Note: the PDK is modified. The flow below ran on IHP SG13G2 with a modified .lib file, in which the cells' delays, pin capacitances and power were randomly rescaled. The results are therefore not those of the original IHP SG13G2. The other PDK files (.lef, .gds, wire RC) are unchanged.

===== config.mk =====
export PLATFORM = ihp-sg13g2
export DESIGN_NAME = addsub_rr_scheduler
export DESIGN_NICKNAME = d
export VERILOG_FILES = /design/src/rtl/addsub_rr_scheduler.sv
export SDC_FILE = /design/constraint.sdc
export NUM_CORES = 1
export LEC_CHECK = 0
export BUFFER_PORTS_ARGS = -buffer_cell sg13g2_buf_2
export CAP_MARGIN = 5
export CORE_MARGIN = 22
export CORE_UTILIZATION = 45
export DETAILED_ROUTE_END_ITERATION = 10
export GPL_ROUTABILITY_DRIVEN = 1
export LIB_FILES = /design/modified/sg13g2_stdcell_typ_1p20V_25C.lib
export PLACE_DENSITY_LB_ADDON = 0.05
export SLEW_MARGIN = 20
export SYNTH_ARGS = -nofsm -noshare
export SYNTH_HDL_FRONTEND = slang
export SYNTH_SLANG_ARGS = --single-unit

===== constraint.sdc =====
create_clock -name clk -period 1.7 [get_ports clk]
set_clock_uncertainty 0.1 [all_clocks]
set_input_delay 0 -clock clk [delete_from_list [all_inputs] [get_ports clk]]
set_output_delay 0 -clock clk [all_outputs]
set_load 0.05 [all_outputs]

===== src/rtl/addsub_rr_scheduler.sv =====
// Round-robin scheduler sharing one DW-bit add/sub unit among NREQ requesters.
// Latency: result valid 2 cycles after the req_ready cycle; one op in flight, 3-cycle minimum spacing.
// Backpressure: result held in RESP until the granted port's rsp_ready; req_ready stays low while busy.
module addsub_rr_scheduler #(
    parameter int NREQ = 2,
    parameter int DW   = 4,
    parameter int GW   = 3
) (
    input  logic               clk,
    input  logic               rst_n,
    input  logic [NREQ-1:0]    req_valid,
    output logic [NREQ-1:0]    req_ready,
    input  logic [NREQ*DW-1:0] req_a,
    input  logic [NREQ*DW-1:0] req_b,
    input  logic [NREQ-1:0]    req_mode,
    output logic [NREQ-1:0]    rsp_valid,
    input  logic [NREQ-1:0]    rsp_ready,
    output logic [DW-1:0]      rsp_sum,
    output logic               rsp_cout,
    output logic [DW-1:0]      alu_a,
    output logic [DW-1:0]      alu_b,
    output logic               alu_mode,
    input  logic [DW-1:0]      alu_sum,
    input  logic               alu_cout,
    output logic               busy,
    output logic [GW-1:0]      grant_id
);

    typedef enum logic [1:0] {
        ST_IDLE  = 2'd0,
        ST_ISSUE = 2'd1,
        ST_RESP  = 2'd2
    } state_t;

    localparam logic [NREQ-1:0] ONE_HOT0 = NREQ'(1);

    state_t              state_q, state_d;
    logic [GW-1:0]       last_grant_q, last_grant_d;
    logic [GW-1:0]       grant_id_q, grant_id_d;
    logic [DW-1:0]       alu_a_q, alu_a_d;
    logic [DW-1:0]       alu_b_q, alu_b_d;
    logic                alu_mode_q, alu_mode_d;
    logic [NREQ-1:0]     rsp_valid_q, rsp_valid_d;
    logic [DW-1:0]       rsp_sum_q, rsp_sum_d;
    logic                rsp_cout_q, rsp_cout_d;

    logic                pick_vld;
    logic [GW-1:0]       pick_idx;
    logic [NREQ-1:0]     pick_oh;
    logic [DW-1:0]       pick_a;
    logic [DW-1:0]       pick_b;
    logic                pick_mode;
    logic                rsp_hit;

    // Round-robin pick: ports above last_grant first, then wrap to ports at or below it.
    always_comb begin
        pick_vld  = 1'b0;
        pick_idx  = '0;
        pick_oh   = '0;
        pick_a    = '0;
        pick_b    = '0;
        pick_mode = 1'b0;
        for (int pass = 0; pass < 2; pass++) begin
            for (int i = 0; i < NREQ; i++) begin
                if (!pick_vld && req_valid[i] &&
                    ((pass == 0) ? (i > int'(last_grant_q)) : (i <= int'(last_grant_q)))) begin
                    pick_vld   = 1'b1;
                    pick_idx   = GW'(i);
                    pick_oh[i] = 1'b1;
                    pick_a     = req_a[DW*i +: DW];
                    pick_b     = req_b[DW*i +: DW];
                    pick_mode  = req_mode[i];
                end
            end
        end
    end

    // rsp_valid_q is one-hot on the granted port, so masking avoids a variable index.
    assign rsp_hit = |(rsp_ready & rsp_valid_q);

    // Next-state and datapath updates; everything holds unless the current state changes it.
    always_comb begin
        state_d      = state_q;
        last_grant_d = last_grant_q;
        grant_id_d   = grant_id_q;
        alu_a_d      = alu_a_q;
        alu_b_d      = alu_b_q;
        alu_mode_d   = alu_mode_q;
        rsp_valid_d  = rsp_valid_q;
        rsp_sum_d    = rsp_sum_q;
        rsp_cout_d   = rsp_cout_q;
        req_ready    = '0;
        case (state_q)
            ST_IDLE: begin
                if (pick_vld) begin
                    req_ready  = pick_oh;
                    alu_a_d    = pick_a;
                    alu_b_d    = pick_b;
                    alu_mode_d = pick_mode;
                    grant_id_d = pick_idx;
                    state_d    = ST_ISSUE;
                end
            end
            ST_ISSUE: begin
                // Unit has had a full cycle to settle on the registered operands.
                rsp_sum_d   = alu_sum;
                rsp_cout_d  = alu_cout;
                rsp_valid_d = ONE_HOT0 << grant_id_q;
                state_d     = ST_RESP;
            end
            ST_RESP: begin
                if (rsp_hit) begin
                    rsp_valid_d  = '0;
                    last_grant_d = grant_id_q;
                    state_d      = ST_IDLE;
                end
            end
            default: begin
                state_d     = ST_IDLE;
                rsp_valid_d = '0;
            end
        endcase
    end

    // State and datapath registers; reset discards any in-flight operation.
    always_ff @(posedge clk or negedge rst_n) begin
        if (!rst_n) begin
            state_q      <= ST_IDLE;
            last_grant_q <= GW'(NREQ - 1);
            grant_id_q   <= '0;
            alu_a_q      <= '0;
            alu_b_q      <= '0;
            alu_mode_q   <= 1'b0;
            rsp_valid_q  <= '0;
            rsp_sum_q    <= '0;
            rsp_cout_q   <= 1'b0;
        end else begin
            state_q      <= state_d;
            last_grant_q <= last_grant_d;
            grant_id_q   <= grant_id_d;
            alu_a_q      <= alu_a_d;
            alu_b_q      <= alu_b_d;
            alu_mode_q   <= alu_mode_d;
            rsp_valid_q  <= rsp_valid_d;
            rsp_sum_q    <= rsp_sum_d;
            rsp_cout_q   <= rsp_cout_d;
        end
    end

    assign alu_a     = alu_a_q;
    assign alu_b     = alu_b_q;
    assign alu_mode  = alu_mode_q;
    assign rsp_valid = rsp_valid_q;
    assign rsp_sum   = rsp_sum_q;
    assign rsp_cout  = rsp_cout_q;
    assign grant_id  = grant_id_q;
    assign busy      = (state_q != ST_IDLE);

endmodule


===== ihp-sg13g2_excerpts/config.mk =====
# From ihp-sg13g2/config.mk (excerpt)
# A value set with ?= is a default, which the design's own settings replace.
export DONT_USE_CELLS += \
sg13g2_lgcp_1 \
sg13g2_sighold \
sg13g2_slgcp_1 \
sg13g2_dfrbp_2
export MIN_ROUTING_LAYER    ?= Metal2
export MAX_ROUTING_LAYER    ?= Metal5

===== ihp-sg13g2_excerpts/tech.lef =====
# From ihp-sg13g2/lef/sg13g2_tech.lef (excerpt)
LAYER Metal2
  TYPE ROUTING ;
  DIRECTION VERTICAL ;
  PITCH 0.48 ;
  WIDTH 0.20 ;
END Metal2
LAYER Metal3
  TYPE ROUTING ;
  DIRECTION HORIZONTAL ;
  PITCH 0.42 ;
  WIDTH 0.20 ;
END Metal3
LAYER Metal4
  TYPE ROUTING ;
  DIRECTION VERTICAL ;
  PITCH 0.48 ;
  WIDTH 0.20 ;
END Metal4
LAYER Metal5
  TYPE ROUTING ;
  DIRECTION HORIZONTAL ;
  PITCH 0.42 ;
  WIDTH 0.20 ;
END Metal5
# From ihp-sg13g2/lef/sg13g2_stdcell.lef (excerpt)
SITE CoreSite
  CLASS CORE ;
  SIZE 0.48 BY 3.78 ;
END CoreSite

===== ihp-sg13g2_excerpts/setRC.tcl =====
# From ihp-sg13g2/setRC.tcl (excerpt)
# kohm/um and pF/um, for estimates until the routed wires are extracted.
set_layer_rc -layer Metal2 -resistance 2.53519E-03 -capacitance 1.69121E-04
set_layer_rc -layer Metal3 -resistance 1.54329E-03 -capacitance 1.82832E-04
set_layer_rc -layer Metal4 -resistance 6.31424E-04 -capacitance 1.66454E-04
set_layer_rc -layer Metal5 -resistance 6.84051E-04 -capacitance 8.57431E-05
set_wire_rc -signal -resistance 2.07259E-03 -capacitance 1.73072E-04
set_wire_rc -clock -resistance 2.48603E-03 -capacitance 1.44812E-04

===== ihp-sg13g2_excerpts/modified/cells.lib =====
/* modified .lib (not the original values) */
/* Excerpt of the modified library that the flow read. It holds, for a selection of cell families,
   the type with the most total area after synthesis (run 1). It also covers part of the worst setup
   path after synthesis (run 1). Some of that path's arcs have their delay table, with only the
   index points near the path's slews and loads. Where several tables fit an arc's edges, the
   slowest sets its delay; tables that set no delay on this path are left out. The other tables are
   samples, cut to their first index points. Other cells, attributes and tables are omitted. */
/* /design/modified/sg13g2_stdcell_typ_1p20V_25C.lib (modified) */
library (sg13g2_stdcell_typ_1p20V_25C) {
  delay_model : table_lookup;
  capacitive_load_unit (1,pf);
  leakage_power_unit : "1pW";
  time_unit : "1ns";
  voltage_unit : "1V";
  nom_voltage : 1.2;
  power_lut_template (POWER_7x7ds1) {
    variable_1 : input_transition_time;
    variable_2 : total_output_net_capacitance;
  }
  lu_table_template (TIMING_DELAY_7x7ds1) {
    variable_1 : input_net_transition;
    variable_2 : total_output_net_capacitance;
  }
  power_lut_template (passive_POWER_7x1ds1) {
    variable_1 : input_transition_time;
  }
  cell (sg13g2_a21oi_1) {
    area : 9.072;
    cell_leakage_power : 144.241;
    pin (Y) {
      direction : "output";
      function : "!((A1*A2)+B1)";
      max_capacitance : 0.3;
      internal_power () {
        related_pin : "B1";
        rise_power (POWER_7x7ds1) {
          index_1 ("0.0186, 0.0966, 0.174");
          index_2 ("0.001, 0.0234, 0.039");
          values ( \
            "0.00282212, 0.00338519, 0.00333325", \
            "0.00274732, 0.00307201, 0.00313245", \
            "0.00294111, 0.00297568, 0.00305056" \
          );
        }
      }
    }
    pin (A1) {
      direction : "input";
      capacitance : 0.00310434;
      rise_capacitance : 0.0030755;
      fall_capacitance : 0.00313318;
    }
    pin (A2) {
      direction : "input";
      capacitance : 0.00314097;
      rise_capacitance : 0.00318869;
      fall_capacitance : 0.00309325;
    }
    pin (B1) {
      direction : "input";
      capacitance : 0.00296464;
      rise_capacitance : 0.00303726;
      fall_capacitance : 0.00289202;
    }
  }
  cell (sg13g2_a22oi_1) {
    area : 10.8486;
    pin (Y) {
      direction : "output";
      function : "!((A1*A2)+(B1*B2))";
      max_capacitance : 0.3;
      timing () {
        related_pin : "A2";
        timing_sense : negative_unate;
        timing_type : combinational;
        when : "(A1 * B1)";
        cell_fall (TIMING_DELAY_7x7ds1) {
          index_1 ("0.3294, 0.6408");
          index_2 ("0.001, 0.0234");
          values ( \
            "0.200393, 0.417072", \
            "0.264312, 0.550196" \
          );
        }
      }
    }
    pin (A1) {
      direction : "input";
      capacitance : 0.00319672;
      rise_capacitance : 0.00317299;
      fall_capacitance : 0.00322045;
    }
    pin (A2) {
      direction : "input";
      capacitance : 0.00318856;
      rise_capacitance : 0.00324147;
      fall_capacitance : 0.00313566;
    }
    pin (B1) {
      direction : "input";
      capacitance : 0.00312901;
      rise_capacitance : 0.0032703;
      fall_capacitance : 0.00298772;
    }
    pin (B2) {
      direction : "input";
      capacitance : 0.00310585;
      rise_capacitance : 0.00317115;
      fall_capacitance : 0.00304056;
    }
  }
  cell (sg13g2_and2_1) {
    area : 9.072;
    cell_leakage_power : 172.013;
    pin (X) {
      direction : "output";
      function : "(A*B)";
      max_capacitance : 0.3;
      timing () {
        related_pin : "A";
        timing_sense : positive_unate;
        timing_type : combinational;
        cell_rise (TIMING_DELAY_7x7ds1) {
          index_1 ("0.0186, 0.0966");
          index_2 ("0.001, 0.0234, 0.039");
          values ( \
            "0.0649715, 0.13238, 0.175209", \
            "0.0965175, 0.16488, 0.207635" \
          );
        }
      }
      internal_power () {
        related_pin : "B";
        rise_power (POWER_7x7ds1) {
          index_1 ("0.0186, 0.0966");
          index_2 ("0.001, 0.0234");
          values ( \
            "0.00731058, 0.00768711", \
            "0.00707993, 0.00741699" \
          );
        }
      }
    }
    pin (A) {
      direction : "input";
      capacitance : 0.00231373;
      rise_capacitance : 0.00231538;
      fall_capacitance : 0.00231207;
    }
    pin (B) {
      direction : "input";
      capacitance : 0.00230787;
      rise_capacitance : 0.00235644;
      fall_capacitance : 0.00225929;
    }
  }
  cell (sg13g2_buf_8) {
    area : 23.5872;
    cell_leakage_power : 1184.5;
    pin (X) {
      direction : "output";
      function : "A";
      max_capacitance : 2.4;
      timing () {
        related_pin : "A";
        timing_sense : positive_unate;
        timing_type : combinational;
        cell_rise (TIMING_DELAY_7x7ds1) {
          index_1 ("0.0186, 0.0966, 0.174");
          index_2 ("0.001, 0.1872, 0.312");
          values ( \
            "0.0966558, 0.22267, 0.29856", \
            "0.162064, 0.290112, 0.365744", \
            "0.204617, 0.336063, 0.411532" \
          );
        }
      }
    }
    pin (A) {
      direction : "input";
      capacitance : 0.0105359;
      rise_capacitance : 0.0107119;
      fall_capacitance : 0.0103599;
    }
  }
  cell (sg13g2_dfrbpq_1) {
    area : 48.9888;
    cell_leakage_power : 878.088;
    pin (Q) {
      direction : "output";
      function : "IQ";
      max_capacitance : 0.3;
      timing () {
        related_pin : "CLK";
        timing_sense : non_unate;
        timing_type : rising_edge;
        cell_rise (TIMING_DELAY_7x7ds1) {
          index_1 ("0.0186, 0.0966");
          index_2 ("0.039, 0.0648");
          values ( \
            "0.442336, 0.562359", \
            "0.506234, 0.625659" \
          );
        }
      }
    }
    pin (CLK) {
      direction : "input";
      capacitance : 0.00301895;
      rise_capacitance : 0.00323659;
      fall_capacitance : 0.00276504;
      internal_power () {
        rise_power (passive_POWER_7x1ds1) {
          index_1 ("0.0186, 0.0966");
          values ( \
            "0.0123724, 0.0119398" \
          );
        }
      }
    }
    pin (D) {
      direction : "input";
      capacitance : 0.00154739;
      rise_capacitance : 0.00153639;
      fall_capacitance : 0.00155839;
    }
    pin (RESET_B) {
      direction : "input";
      capacitance : 0.00554446;
      rise_capacitance : 0.00555528;
      fall_capacitance : 0.00553543;
    }
    ff (IQ,IQN) {
      clear : "RESET_B'";
      clocked_on : "CLK";
      next_state : "D";
    }
  }
  cell (sg13g2_inv_1) {
    area : 5.4432;
    cell_leakage_power : 108.996;
    pin (Y) {
      direction : "output";
      function : "!(A)";
      max_capacitance : 0.3;
      timing () {
        related_pin : "A";
        timing_sense : negative_unate;
        timing_type : combinational;
        cell_rise (TIMING_DELAY_7x7ds1) {
          index_1 ("0.0186, 0.0966");
          index_2 ("0.001, 0.0234, 0.039");
          values ( \
            "0.0289962, 0.119705, 0.180673", \
            "0.0561651, 0.179604, 0.243002" \
          );
        }
      }
    }
    pin (A) {
      direction : "input";
      capacitance : 0.00326889;
      rise_capacitance : 0.00332789;
      fall_capacitance : 0.00320991;
    }
  }
  cell (sg13g2_mux2_1) {
    area : 18.144;
    cell_leakage_power : 293.143;
    pin (X) {
      direction : "output";
      function : "(!S*A0)+(S*A1)";
      max_capacitance : 0.3;
      timing () {
        related_pin : "S";
        timing_sense : negative_unate;
        timing_type : combinational;
        when : "(A0 * !A1)";
        cell_fall (TIMING_DELAY_7x7ds1) {
          index_1 ("0.0966, 0.174");
          index_2 ("0.001, 0.0234");
          values ( \
            "0.314745, 0.435535", \
            "0.353677, 0.47425" \
          );
        }
      }
    }
    pin (A0) {
      direction : "input";
      capacitance : 0.00239127;
      rise_capacitance : 0.00242779;
      fall_capacitance : 0.00235475;
    }
    pin (A1) {
      direction : "input";
      capacitance : 0.00248076;
      rise_capacitance : 0.00251713;
      fall_capacitance : 0.0024444;
    }
    pin (S) {
      direction : "input";
      capacitance : 0.00434327;
      rise_capacitance : 0.00438307;
      fall_capacitance : 0.00430347;
    }
  }
  cell (sg13g2_nand2b_1) {
    area : 9.072;
    cell_leakage_power : 258.522;
    pin (Y) {
      direction : "output";
      function : "!(!A_N*B)";
      max_capacitance : 0.3;
      timing () {
        related_pin : "A_N";
        timing_sense : positive_unate;
        timing_type : combinational;
        cell_rise (TIMING_DELAY_7x7ds1) {
          index_1 ("0.0186, 0.0966, 0.174");
          index_2 ("0.001, 0.0234");
          values ( \
            "0.0687587, 0.155183", \
            "0.112782, 0.19996", \
            "0.140547, 0.228522" \
          );
        }
      }
    }
    pin (A_N) {
      direction : "input";
      capacitance : 0.00235429;
      rise_capacitance : 0.00238571;
      fall_capacitance : 0.00232287;
    }
    pin (B) {
      direction : "input";
      capacitance : 0.00317664;
      rise_capacitance : 0.0033009;
      fall_capacitance : 0.00305239;
    }
  }
  cell (sg13g2_nor2b_2) {
    area : 12.7008;
    cell_leakage_power : 247.505;
    pin (Y) {
      direction : "output";
      function : "!(A+!B_N)";
      max_capacitance : 0.6;
    }
    pin (A) {
      direction : "input";
      capacitance : 0.00680598;
      rise_capacitance : 0.00699358;
      fall_capacitance : 0.0066184;
    }
    pin (B_N) {
      direction : "input";
      capacitance : 0.00321656;
      rise_capacitance : 0.00327002;
      fall_capacitance : 0.0031631;
    }
  }
  cell (sg13g2_nor3_1) {
    area : 9.072;
    pin (Y) {
      direction : "output";
      function : "!(A+B+C)";
      max_capacitance : 0.3;
      timing () {
        related_pin : "C";
        timing_sense : negative_unate;
        timing_type : combinational;
        cell_rise (TIMING_DELAY_7x7ds1) {
          index_1 ("0.174, 0.3294, 0.6408");
          index_2 ("0.001, 0.0234");
          values ( \
            "0.139777, 0.457688", \
            "0.173173, 0.544418", \
            "0.221389, 0.686202" \
          );
        }
      }
    }
    pin (A) {
      direction : "input";
      capacitance : 0.00361318;
      rise_capacitance : 0.00356416;
      fall_capacitance : 0.00366218;
    }
    pin (B) {
      direction : "input";
      capacitance : 0.00362671;
      rise_capacitance : 0.00361518;
      fall_capacitance : 0.00363826;
    }
    pin (C) {
      direction : "input";
      capacitance : 0.00347851;
      rise_capacitance : 0.00357142;
      fall_capacitance : 0.00338561;
    }
  }
  cell (sg13g2_o21ai_1) {
    area : 9.072;
    cell_leakage_power : 283.674;
    pin (Y) {
      direction : "output";
      function : "!((A1+A2)*B1)";
      max_capacitance : 0.3;
      timing () {
        related_pin : "A1";
        timing_sense : negative_unate;
        timing_type : combinational;
        cell_rise (TIMING_DELAY_7x7ds1) {
          index_1 ("0.0186, 0.0966, 0.174");
          index_2 ("0.001, 0.0234");
          values ( \
            "0.0748625, 0.250462", \
            "0.10679, 0.286756", \
            "0.12755, 0.317817" \
          );
        }
      }
    }
    pin (A1) {
      direction : "input";
      capacitance : 0.00421444;
      rise_capacitance : 0.00433023;
      fall_capacitance : 0.00409865;
    }
    pin (A2) {
      direction : "input";
      capacitance : 0.00417575;
      rise_capacitance : 0.00440942;
      fall_capacitance : 0.00394207;
    }
    pin (B1) {
      direction : "input";
      capacitance : 0.00401204;
      rise_capacitance : 0.00412453;
      fall_capacitance : 0.00389955;
    }
  }
  cell (sg13g2_or2_1) {
    area : 9.072;
    cell_leakage_power : 212.556;
    pin (X) {
      direction : "output";
      function : "(A+B)";
      max_capacitance : 0.3;
      timing () {
        related_pin : "A";
        timing_sense : positive_unate;
        timing_type : combinational;
        cell_rise (TIMING_DELAY_7x7ds1) {
          index_1 ("0.0186, 0.0966, 0.174");
          index_2 ("0.001, 0.0234, 0.039");
          values ( \
            "0.0975144, 0.21165, 0.286789", \
            "0.161808, 0.276848, 0.352079", \
            "0.20327, 0.319815, 0.394975" \
          );
        }
      }
    }
    pin (A) {
      direction : "input";
      capacitance : 0.00301187;
      rise_capacitance : 0.00300035;
      fall_capacitance : 0.00302339;
    }
    pin (B) {
      direction : "input";
      capacitance : 0.00280249;
      rise_capacitance : 0.00286573;
      fall_capacitance : 0.00273923;
    }
  }
  cell (sg13g2_tielo) {
    area : 7.2576;
    cell_leakage_power : 91.3998;
    pin (L_LO) {
      direction : "output";
      function : "0";
    }
  }
}

Results with the modified .lib:
Cells and area after synthesis (run 1), for the excerpt's cell types
{ "synth_cell_usage": {"columns": ["lib_cell", "n", "total_area_um2"], "rows": [
  ["dfrbpq_1", 20, 979.8],
  ["a21oi_1", 20, 181.4],
  ["and2_1", 19, 172.4],
  ["mux2_1", 6, 108.9],
  ["a22oi_1", 10, 108.5],
  ["buf_8", 3, 70.8],
  ["nand2b_1", 3, 27.2],
  ["or2_1", 2, 18.1],
  ["inv_1", 3, 16.3],
  ["nor2b_2", 1, 12.7],
  ["nor3_1", 1, 9.1],
  ["o21ai_1", 1, 9.1],
  ["tielo", 1, 7.3],
  ["types not in the excerpt (9)", 15, 152.4],
  ["total", 105, 1873.9]
]} }

Slew, load and delay along the worst setup path after synthesis (run 1)
Ideal clock, no wire load.
{ "synth_launch": {"kind": "reg-to-reg", "launch_clk_at_ns": 0.0000} }
{ "synth_arcs": {"columns": ["lib_cell", "pins", "edge_in_out", "input_slew_ns", "fanout", "load_cap_pF", "arc_delay_ns", "out_arrival_ns"], "rows": [
  ["dfrbpq_1", "CLK -> Q", "rise -> rise", 0.0000, 5, 0.0625, 0.5364, 0.5364],
  ["a22oi_1", "A2 -> Y", "rise -> fall", 0.4337, 1, 0.0034, 0.2474, 0.7838],
  ["nor3_1", "C -> Y", "fall -> rise", 0.1870, 1, 0.0044, 0.1913, 0.9751],
  ["mux2_1", "S -> X", "rise -> fall", 0.1726, 1, 0.0016, 0.3560, 1.3310]
]} }
{ "synth_capture": {"arrival_ns": 1.3310, "required_ns": 1.3775, "setup_slack_ns": 0.0464} }

Results with the modified .lib:
==> results.md, run 1 <==
- I/O pin count: 51
- DRC: 0
- Diodes inserted: 0
- Syn-to-layout area delta: 46.0%
- Cell row count: 16
- CP max stage cell: dfrbpq_2
- Worst path buffer plus inverter count: 3
- Initial Util: 0.482
- Hold crit path type: in2reg
- Max Cap Viol: 0
- Max_slew headroom: 0.857
- Leakage power: 0.153 uW
- H-tree levels: 2
- Crit path from: state_q[1]
- Critical path's top delay family: buffers and inverters
- Tap Cells: 0
- Worst Tran Pin Value: 360 ps
- Drt first pass iters: 4
- WP data required: 1600 ps
- Status: finished clean
- Synth Register Bits: 20
- TritonCTS buffer count: 5
- Layout Nets: 214
- Crit start category: flop
- Min Tclk post-route: 1580 ps
- Syn_area_per_cell: 17.9 sq um
- CTS clk-pin slew, worst paths: 100 ps
- Clk Tree Root Cell: buf_2
- Gr ovfl total: 0
- First-pass GRT wire length: 6720 um
- Initial DRC count: 52
- Worst skew pair latency: 370 ps
- FMAX: 0.635 GHz
- Seq pwr share: 0.457
- Worst slack, placed: 148 ps
- Sw Ratio: 0.342
- ANT nets after route: 0
- Routed vias: 1005
- CP dominant cell by count: buf_2
- Worst Path Class, Setup: reg2out
- Sw Pwr: 870 uW
- Die Span Y: 109 um
- Final wirelength: 4350 um
- Largest net degree at the start of global routing: 9
- CP Max Fanout: 5
- Cell count after synthesis: 105
- VDD IR max: 0.00667 V
- Setup violators final: 0
- Crit. path cell count: 4
- Port bufs: 48
- Horiz. Die Dim: 109 um
- Crit end category: output pin
- R2R depth: 3
- Detail Placement HPWL: 3410 um
- Period utilization: 0.927
- Synth unique cells: 22
- Combinational share of power: 0.472
- Pins Over Slew Limit: 0
- Setup WS post-layout: 124 ps
- Post-route cell area: 2740 sq um
- Cell area after placement: 2290 sq um
- Average routed wire per standard cell: 23.8 um
- RD Place Congestion: 0.517
- Clk sinks: 20
- Pint: 1680 uW
- Crit Reg-Reg Endpoint: rsp_sum[2]
- CP Capture Point: busy
- Critical path, cell by cell: nor2_2, buf_2, inv_1, buf_2
- Detailed-route vias per instance: 5.49
- Pins over their fanout limit: 0
- Gr usage total: 0.0517
- Clock Power Share: 0.070
- Clock Path Buffers: 2
- Total core area: 3890 sq um
- Seq/Total Area, Yosys: 0.523
- CP peak stage delay: 380 ps
- Setup slack, reg-to-reg: 140 ps
- Number of synthesis warnings: 1
- RSZ-0062 raised after global routing: yes
- Reg2Reg Launch Point: state_q[0]
- PD cells: 931 nW/um^2
- Most common cell after layout, fill and taps aside: buf_2
- Most frequent cells in the layout: buf_2 (56), a21oi_1 (20), dlygate4sd3_1 (20), and2_1 (19), dfrbpq_1 (18)
- Fraction of layout cells with a size suffix above 1: 0.361
- Critical Path AT: 1480 ps
- Die ar.: 11800 sq um
- Final hold violations: 0
- Post-Syn Area: 1870 sq um
- Vias in the first global route: 1016
- CTS tree: built
- Initial antenna violation count: 0
-- registers in the layout, summed over array words and instances (netlist names) --
register	flops
rsp_valid	2
rsp_cout	1
alu_a	4
state_q	2
alu_mode	1
alu_b	4
grant_id	1
rsp_sum	4
last_grant_q	1
-- worst register-to-register path: cells and delay by family, from the launching register on --
kind	cells	stage delay, ps
muxes	1	390
and+or+nand+nor	1	320
DFF	1	370
buffers and inverters	1	210
-- how the worst min path moves through the flow --
| stage | cells past startpoint | startpoint | slack [ps] | endpoint |
|---|---|---|---|---|
| 2_1_floorplan | 0 | rst_n | 60 | alu_a[0] |
| 3_3_place_gp | 2 | alu_sum[0] | 250 | rsp_sum[0] |
| 3_5_place_dp | 2 | alu_cout | 250 | rsp_cout |
| 4_1_cts | 4 | req_valid[0] | 9 | alu_b[1] |
| 5_1_grt | 4 | req_a[0] | 20 | alu_a[0] |
| 6_report | 4 | req_b[3] | 10 | alu_b[3] |
-- per-stage QoR --
| stage | hold WS, ps | utilization | total power (uW) | TNS [ps] | cells |
|---|---|---|---|---|---|
| finish | 14.2 | 0.703 | 2550 | 0 | 183 |
| global placement | 252 | 0.588 | 2250 | 0 | 156 |
| CTS | 8.77 | 0.691 | 2520 | 0 | 181 |
| global route | 19.0 | 0.703 | 2660 | -14.2 | 183 |
| detailed placement | 255 | 0.588 | 2270 | 0 | 156 |
| floorplan | 62.0 | - | 1980 | 0 | 106 |
-- cells by family after synthesis --
logic type	synth area share
other	0.00387
flip-flops	0.523
multiplexers	0.0581
AND/OR/NAND/NOR	0.160
AO/OA/AOI/OAI	0.189
buffers and inverters	0.0668
-- synthesized netlist by cell type --
cell	instances	share of area
inv_1	3	0.0087
a21oi_1	20	0.097
nor2b_2	1	0.0068
a21o_1	2	0.014
a21oi_2	1	0.0077
nand2_1	2	0.0077
o21ai_1	1	0.0048
buf_8	3	0.038
nor3_1	1	0.0048
buf_2	1	0.0048
nand2b_1	3	0.015
and2_1	19	0.092
a22oi_1	10	0.058
or2_1	2	0.0097
a221oi_1	1	0.0077
tielo	1	0.0039
nor2b_1	1	0.0048
dfrbpq_1	20	0.52
nor2_2	1	0.0058
mux2_1	6	0.058
and3_1	2	0.014
buf_1	4	0.015
-- power by group through the flow --
stage	Sequential, uW	Clock (uW)	Combinational, uW
5_1_grt	1180	200	1280
4_1_cts	1180	184	1150
3_3_place_gp	1190	0	1060
3_5_place_dp	1190	0	1080
2_1_floorplan	1500	0	477
6_report	1160	179	1200
-- area by class of cell --
cell class / instances / area (sq um)
timing repair buffer: 80 / 911
clock buffer: 5 / 45.4
sequential: 20 / 983
multi-input combinational: 73 / 766
tie: 2 / 14.5
inverter: 3 / 16.3
fill: 184 / 1150
-- routing by layer --
layer	routed length, um	share of wire	track usage
Metal2	2520	0.58	0.143
Metal3	1750	0.40	0.0734
Metal4	88	0.020	0
Metal5	0	0	0
-- timing repair --
| item | in CTS | in global routing |
|---|---|---|
| resized for setup | 7 | 5 |
| setup buffers | 0 | 2 |
| hold buffers | 20 | 0 |
| setup endpoints to repair | 3 | 3 |
| pin swaps | 0 | 1 |
| hold endpoints to repair | 18 | 0 |
No activity file was read; power rests on OpenSTA's default activity.
==> run 2: changes to the inputs <==
--- a/config.mk
+++ b/config.mk
@@ -9,5 +9,5 @@
 export CAP_MARGIN = 5
 export CORE_MARGIN = 22
-export CORE_UTILIZATION = 45
+export CORE_UTILIZATION = 48
 export DETAILED_ROUTE_END_ITERATION = 10
 export GPL_ROUTABILITY_DRIVEN = 1
==> constraint.sdc (replaced) <==
create_clock -name clk -period 1.7 [get_ports clk]
set_clock_uncertainty 0.1 [all_clocks]
set_input_delay 0.34 -clock clk [delete_from_list [all_inputs] [get_ports clk]]
set_output_delay 0.34 -clock clk [all_outputs]
set_load 0.05 [all_outputs]
Results with the modified .lib:
==> run 2 against run 1 <==
Against the previous run:
- the run now ends with negative setup slack unresolved
- maximum frequency decreased by 11%
- first-iteration DRC count grew 15%
- cell count fell by 6.0%
- clock-buffer cell count unchanged
- power increased by 0.45%
- non-clock buffer count decreased by 11
- wire length is 1.2% lower
- worst hold slack improved by 180 ps
- die area fell by 3.7%
- register-to-register slack worse by 90 ps
- sequential power is essentially flat
==> results.md, run 2 (synthesis gave the netlist of run 1 again) <==
- Most frequent cells in the layout: buf_2 (52), a21oi_1 (20), and2_1 (19), dfrbpq_1 (17), buf_1 (16)
- Detail Placement HPWL: 3440 um (+0.71%)
- Final hold violations: 0 (unchanged)
- Sw Pwr: 878 uW (+0.90%)
- Most common cell after layout, fill and taps aside: buf_2
- CP peak stage delay: 370 ps (about the same)
- Pwr Total: 2560 uW (+0.45%)
- Syn-to-layout area delta: 32.3%
- Fraction of layout cells with a size suffix above 1: 0.378 (+0.0173)
- CP max stage cell: dfrbpq_2
- Clock Path Buffers: 2 (unchanged)
- H-tree levels: 2 (unchanged)
- Most Crowded Layer GR: Metal2
- Cell row count: 16 (unchanged)
- Vias in the first global route: 1061 (+4.4%)
- Grt Metal3 use: 0.0898 (+0.0164)
- Setup WS post-layout: -66.8 ps (-191 ps)
- FMAX: 0.566 GHz (-11%)
- Clock Power Share: 0.071 (about the same)
- Tap Cells: 0 (unchanged)
- Die ar.: 11300 sq um (-3.7%)
- Setup violators final: 3 (+3)
- Cell Count, Final, Fillers Out: 172 (-6.0%)
- Clk Tree Root Cell: buf_2
- Total core area: 3770 sq um (-3.0%)
- Seq pwr share: 0.455 (-0.002)
- Hold crit path type: in2reg
- Gr usage total: 0.0585 (+0.00683)
- Layout Nets: 203 (-5.1%)
- Period utilization: 1.04 (+0.112)
- Worst skew pair latency: 380 ps (about the same)
- Crit start category: flop
- Gr ovfl total: 0 (unchanged)
- DRC: 0 (unchanged)
- Port bufs: 48 (unchanged)
- RD Place Congestion: 0.563 (+8.9%)
- Hold slack: 198 ps (+184 ps)
- Diodes inserted: 0 (unchanged)
- Worst Tran Pin Value: 360 ps (+0.462 ps)
- Total Neg Setup Slack: -123 ps (-123 ps)
- TritonCTS buffer count: 5 (unchanged)
- Pint: 1680 uW (+0.21%)
- Metal2 GRT Util: 0.153 (+0.0103)
- Worst slack, placed: 24.5 ps (-123 ps)
- ANT nets after route: 0 (unchanged)
- Die Span Y: 106 um (-1.9%)
- CP Max Fanout: 6 (+1)
- Clk sinks: 20 (unchanged)
- Horiz. Die Dim: 106 um (-1.9%)
- Initial Util: 0.497 (+0.0148)
- Average routed wire per standard cell: 25.0 um (+5.1%)
- Max_slew headroom: 0.856 (about the same)
- CTS tree: built
- FILL cells: 206 (+12%)
- Drt first pass iters: 3 (-1)
- Crit end category: output pin
- Placed Cells: 161 (+3.2%)
- Initial DRC count: 60 (+15%)
- Initial antenna violation count: 0 (unchanged)
- Final wirelength: 4300 um (-1.2%)
- Critical Path AT: 1330 ps (-150 ps)
- GR Util Metal4: 0 (unchanged)
- PD cells: 1030 nW/um^2 (+11%)
- VDD IR max: 0.00585 V (-12%)
- WP data required: 1260 ps (-340 ps)
- CTS clk-pin slew, worst paths: 110 ps (about the same)
- Worst Path Class, Setup: reg2out
- Failing checks: negative setup slack
- Combinational share of power: 0.474 (+0.002)
- RSZ-0062 raised after global routing: yes
- Routed vias: 934 (-7.1%)
- Min Tclk post-route: 1770 ps (+191 ps)
- Sw Ratio: 0.343 (+0.00153)
- Leakage power: 0.151 uW (-0.97%)
- Detailed-route vias per instance: 5.43 (-1.1%)
- First-pass GRT wire length: 6850 um (+2.0%)
- Pins over their fanout limit: 0 (unchanged)
- I/O pin count: 51 (unchanged)
- Max Cap Viol: 0 (unchanged)
- Critical path, cell by cell: nor2_2, and3_2, buf_8
- Largest net degree at the start of global routing: 9 (unchanged)
- Pins Over Slew Limit: 0 (unchanged)
- Status: complete, but fails checks
## run 2: cell types whose count changed in the layout (fill, tap and decap cells not counted), sizes merged
cell	before	now
dlygate4sd3	20	0
buf	65	74
## run 2: stage by stage
step	util	area, sq um
detailed placement	0.617	2330
finish	0.657	2480
CTS	0.649	2450
global route	0.657	2480
floorplan	-	1880
global placement	0.617	2330
## run 2: area by class of cell
cell class | instances | area [sq um] | share of cell area
Timing Repair Buffer | 69 | 657 | 0.265
Multi-Input combinational cell | 73 | 762 | 0.307
Inverter | 3 | 16.3 | 0.00658
Tie cell | 2 | 14.5 | 0.00585
Clock buffer | 5 | 45.4 | 0.0183
Sequential cell | 20 | 985 | 0.397
## run 2: critical path, delay by kind of cell, from the launching register on
kind | cells | cell delay, ps
AND/OR/NAND/NOR | 2 | 400
flip-flops | 1 | 370
buffers and inverters | 1 | 170
## run 2: per-layer routing
| layer | part of all wire | up-vias | routed length (um) |
|---|---|---|---|
| Metal1 | - | 513 | - |
| Metal2 | 0.53 | 421 | 2270 |
| Metal3 | 0.47 | 0 | 2030 |
| Metal4 | 0 | 0 | 0 |
| Metal5 | 0 | - | 0 |
## run 2: power by group through the flow
stage,Combinational (uW),Sequential [uW],Clock (uW)
floorplan,477,1500,0
global placement,1090,1190,0
detailed placement,1100,1190,0
CTS,1190,1170,189
global route,1300,1190,211
finish,1210,1160,181
## run 2: what timing repair did
item,4_1_cts,5_1_grt
gates cloned,0,0
pin swaps,3,2
gates resized for setup,8,5
hold buffers,0,0
endpoints found under the setup margin,3,14
setup buffers,5,2
## run 2: final timing paths
kind                             from            to  slack, ps  cells after the start
max reg2reg                state_q[1]      alu_b[2]         50                      5
max                        state_q[1]  req_ready[1]        -70                      3
min reg2reg                  alu_a[1]      alu_a[1]        440                      2
min                        alu_sum[3]    rsp_sum[3]        200                      2
max in group asynchronous       rst_n    rsp_sum[1]        780                      2
min in group asynchronous       rst_n      alu_b[2]        280                      1
==> run 3: changes to the inputs <==
Settings changed: CELL_PAD_IN_SITES_DETAIL_PLACEMENT from default to 1, CELL_PAD_IN_SITES_GLOBAL_PLACEMENT from default to 2, CORE_ASPECT_RATIO from default to 1.2, CORE_UTILIZATION 48 to 30.
Clock period 1.7 ns to 1.65 ns, I/O delays scaled along.
Results with the modified .lib:
==> run 3 against run 2 <==
Against the previous run:
- the flow still finishes with violations (negative setup slack)
- critical path depth did not move
- sequential power rose by 4%
- wire length rose by 10%
- via count fell by 0.11%
- cell count fell by 1.2%
- register-to-register slack got worse by 70 ps
- first-iteration DRC count fell by 62%
- power rose by 7.7%
- die area rose by 34%
- design area rose by 0.51%
- clock-buffer cell count rose by 3
- worst setup slack improved by 40 ps
- largest power group unchanged
==> results.md, run 3 (synthesis gave the netlist of run 1 again) <==
- Setup WS post-layout: -27.2 ps (+39.5 ps)
- Initial DRC count: 23 (-62%)
- Metal2 wire length: 2690 um (+18%)
- Clk Tree Root Cell: buf_4
- CP Max Fanout: 4 (-2)
- Initial antenna violation count: 0 (unchanged)
- Syn-to-layout area delta: 33.0%
- Cell row count: 22 (+6)
- Fraction of layout cells with a size suffix above 1: 0.418 (+0.0397)
- Max Cap Viol: 0 (unchanged)
- Routed vias: 933 (-0.11%)
- Total Neg Setup Slack: -68.0 ps (+54.6 ps)
- Clk sinks: 20 (unchanged)
- RD Place Congestion: 0.522 (-7.3%)
- Period utilization: 1.02
- Worst skew pair latency: 370 ps (about the same)
- Horiz. Die Dim: 116 um (+9.1%)
- Min Tclk post-route: 1680 ps
- R2R depth: 5 (unchanged)
- Worst path buffer plus inverter count: 1 (unchanged)
- VDD IR max: 0.0129 V (+120%)
- Status: complete, but fails checks
- CTS tree: built
- PD cells: 1110 nW/um^2 (+7.2%)
- Crit Reg-Reg Endpoint: last_grant_q[0]
- Initial Util: 0.313 (-0.184)
- Critical path, cell by cell: nor2_2, and3_2, buf_8
- Leakage power: 0.346 uW (+130%)
- Max_slew headroom: 0.854 (-0.00185)
- Final wirelength: 4750 um (+10%)
- Crit end category: output pin
- Tap Cells: 0 (unchanged)
- Largest net degree at the start of global routing: 9 (unchanged)
- Crit path from: state_q[1]
- Hold path start: alu_sum[1]
- Critical path's top delay family: flip-flops
- Hold crit path type: in2reg
- Critical Path AT: 1250 ps (-80 ps)
- FMAX: 0.596 GHz
- ANT nets after route: 0 (unchanged)
- CP max stage cell: dfrbpq_2
- Reg2Reg Launch Point: state_q[1]
- Pins Over Slew Limit: 0 (unchanged)
- Total core area: 5990 sq um (+59%)
- DRC: 0 (unchanged)
- Metal3 routed WL: 2060 um (+1.4%)
- Most common cell after layout, fill and taps aside: buf_2
- Die Span Y: 131 um (+23%)
- Gr usage total: 0.0447 (-0.0138)
- Clock Path Buffers: 2 (unchanged)
- Crit start category: flop
- Setup violators final: 3 (unchanged)
- Worst Path Class, Setup: reg2out
- WP data required: 1220 ps (-40 ps)
- Diodes inserted: 0 (unchanged)
- CTS clk-pin slew, worst paths: 70 ps (-40 ps)
- FILL cells: 441 (+110%)
- Vias in the first global route: 1108 (+4.4%)
- First-pass GRT wire length: 7350 um (+7.3%)
- Most frequent cells in the layout: buf_2 (54), a21oi_1 (20), and2_1 (19), dfrbpq_1 (16), a22oi_1 (10)
- Worst Tran Pin Value: 365 ps (+4.65 ps)
- Layout Nets: 198 (-2.5%)
- Gr ovfl total: 0 (unchanged)
- H-tree levels: 2 (unchanged)
- Length of routed Metal4 wiring: 0 um (unchanged)
- Hold slack: 211 ps (+12.8 ps)
- Pwr Total: 2760 uW (+7.7%)
- Pins over their fanout limit: 0 (unchanged)
- Die ar.: 15200 sq um (+34%)
- I/O pin count: 51 (unchanged)
- Failing checks: negative setup slack
- TritonCTS buffer count: 5 (unchanged)
- Crit. path cell count: 3 (unchanged)
- Setup slack, reg-to-reg: -20 ps (-70 ps)
- Detailed-route vias per instance: 5.49 (+1.1%)
- Port bufs: 48 (unchanged)
- CP peak stage delay: 360 ps (about the same)
- RSZ-0062 raised after global routing: yes
- Drt first pass iters: 3 (unchanged)
- Average routed wire per standard cell: 27.9 um (+12%)
- Final hold violations: 0 (unchanged)
- CP Capture Point: req_ready[1]
- Detail Placement HPWL: 3830 um (+11%)
[run 3: cell types whose count changed in the layout (fill, tap and decap cells not counted), sizes merged]
cell | before | now
buf | 74 | 72
[run 3: cell type report]
cell class,instances,area [sq um],area share
sequential,20,987,0.396
multi-input combinational,73,762,0.306
timing repair buffer,64,619,0.248
clock buffer,8,94.3,0.0378
inverter,3,16.3,0.00655
tie,2,14.5,0.00582
[run 3: how the worst min path moves through the flow]
stage | end | slack [ps] | depth (start not counted)
after floorplan | alu_a[0] | 390 | 0
after global placement | alu_a[3] | 400 | 2
after detailed placement | alu_a[3] | 400 | 2
after CTS | rsp_sum[0] | 200 | 2
after global routing | rsp_sum[1] | 190 | 2
final | rsp_sum[1] | 210 | 2
[run 3: per-stage QoR]
| stage | instance area [sq um] | instances | util | setup WS, ps |
|---|---|---|---|---|
| floorplan | 1880 | 106 | - | 54.0 |
| global placement | 2310 | 158 | 0.385 | 73.7 |
| detailed placement | 2310 | 158 | 0.385 | 69.1 |
| CTS | 2470 | 170 | 0.413 | -54.6 |
| global route | 2490 | 170 | 0.416 | -136 |
| finish | 2490 | 170 | 0.416 | -27.2 |
[run 3: where the power goes]
group	internal, uW	switching (uW)
logic	529	716
clock network	179	119
registers	1110	98.6
[run 3: routing by layer]
metal   vias up  share of wire  GRT usage
Metal3        0           0.43     0.0680
Metal2      427           0.57      0.117
Metal1      506              -          -
Metal4        0              0          0
Metal5        -              0          0
[run 3: what timing repair did]
action	CTS	global route
hold buffers	0	0
endpoints found under the setup margin	3	15
pin swaps	3	2
setup buffers	4	0
gates cloned	0	0
gates resized for setup	11	3
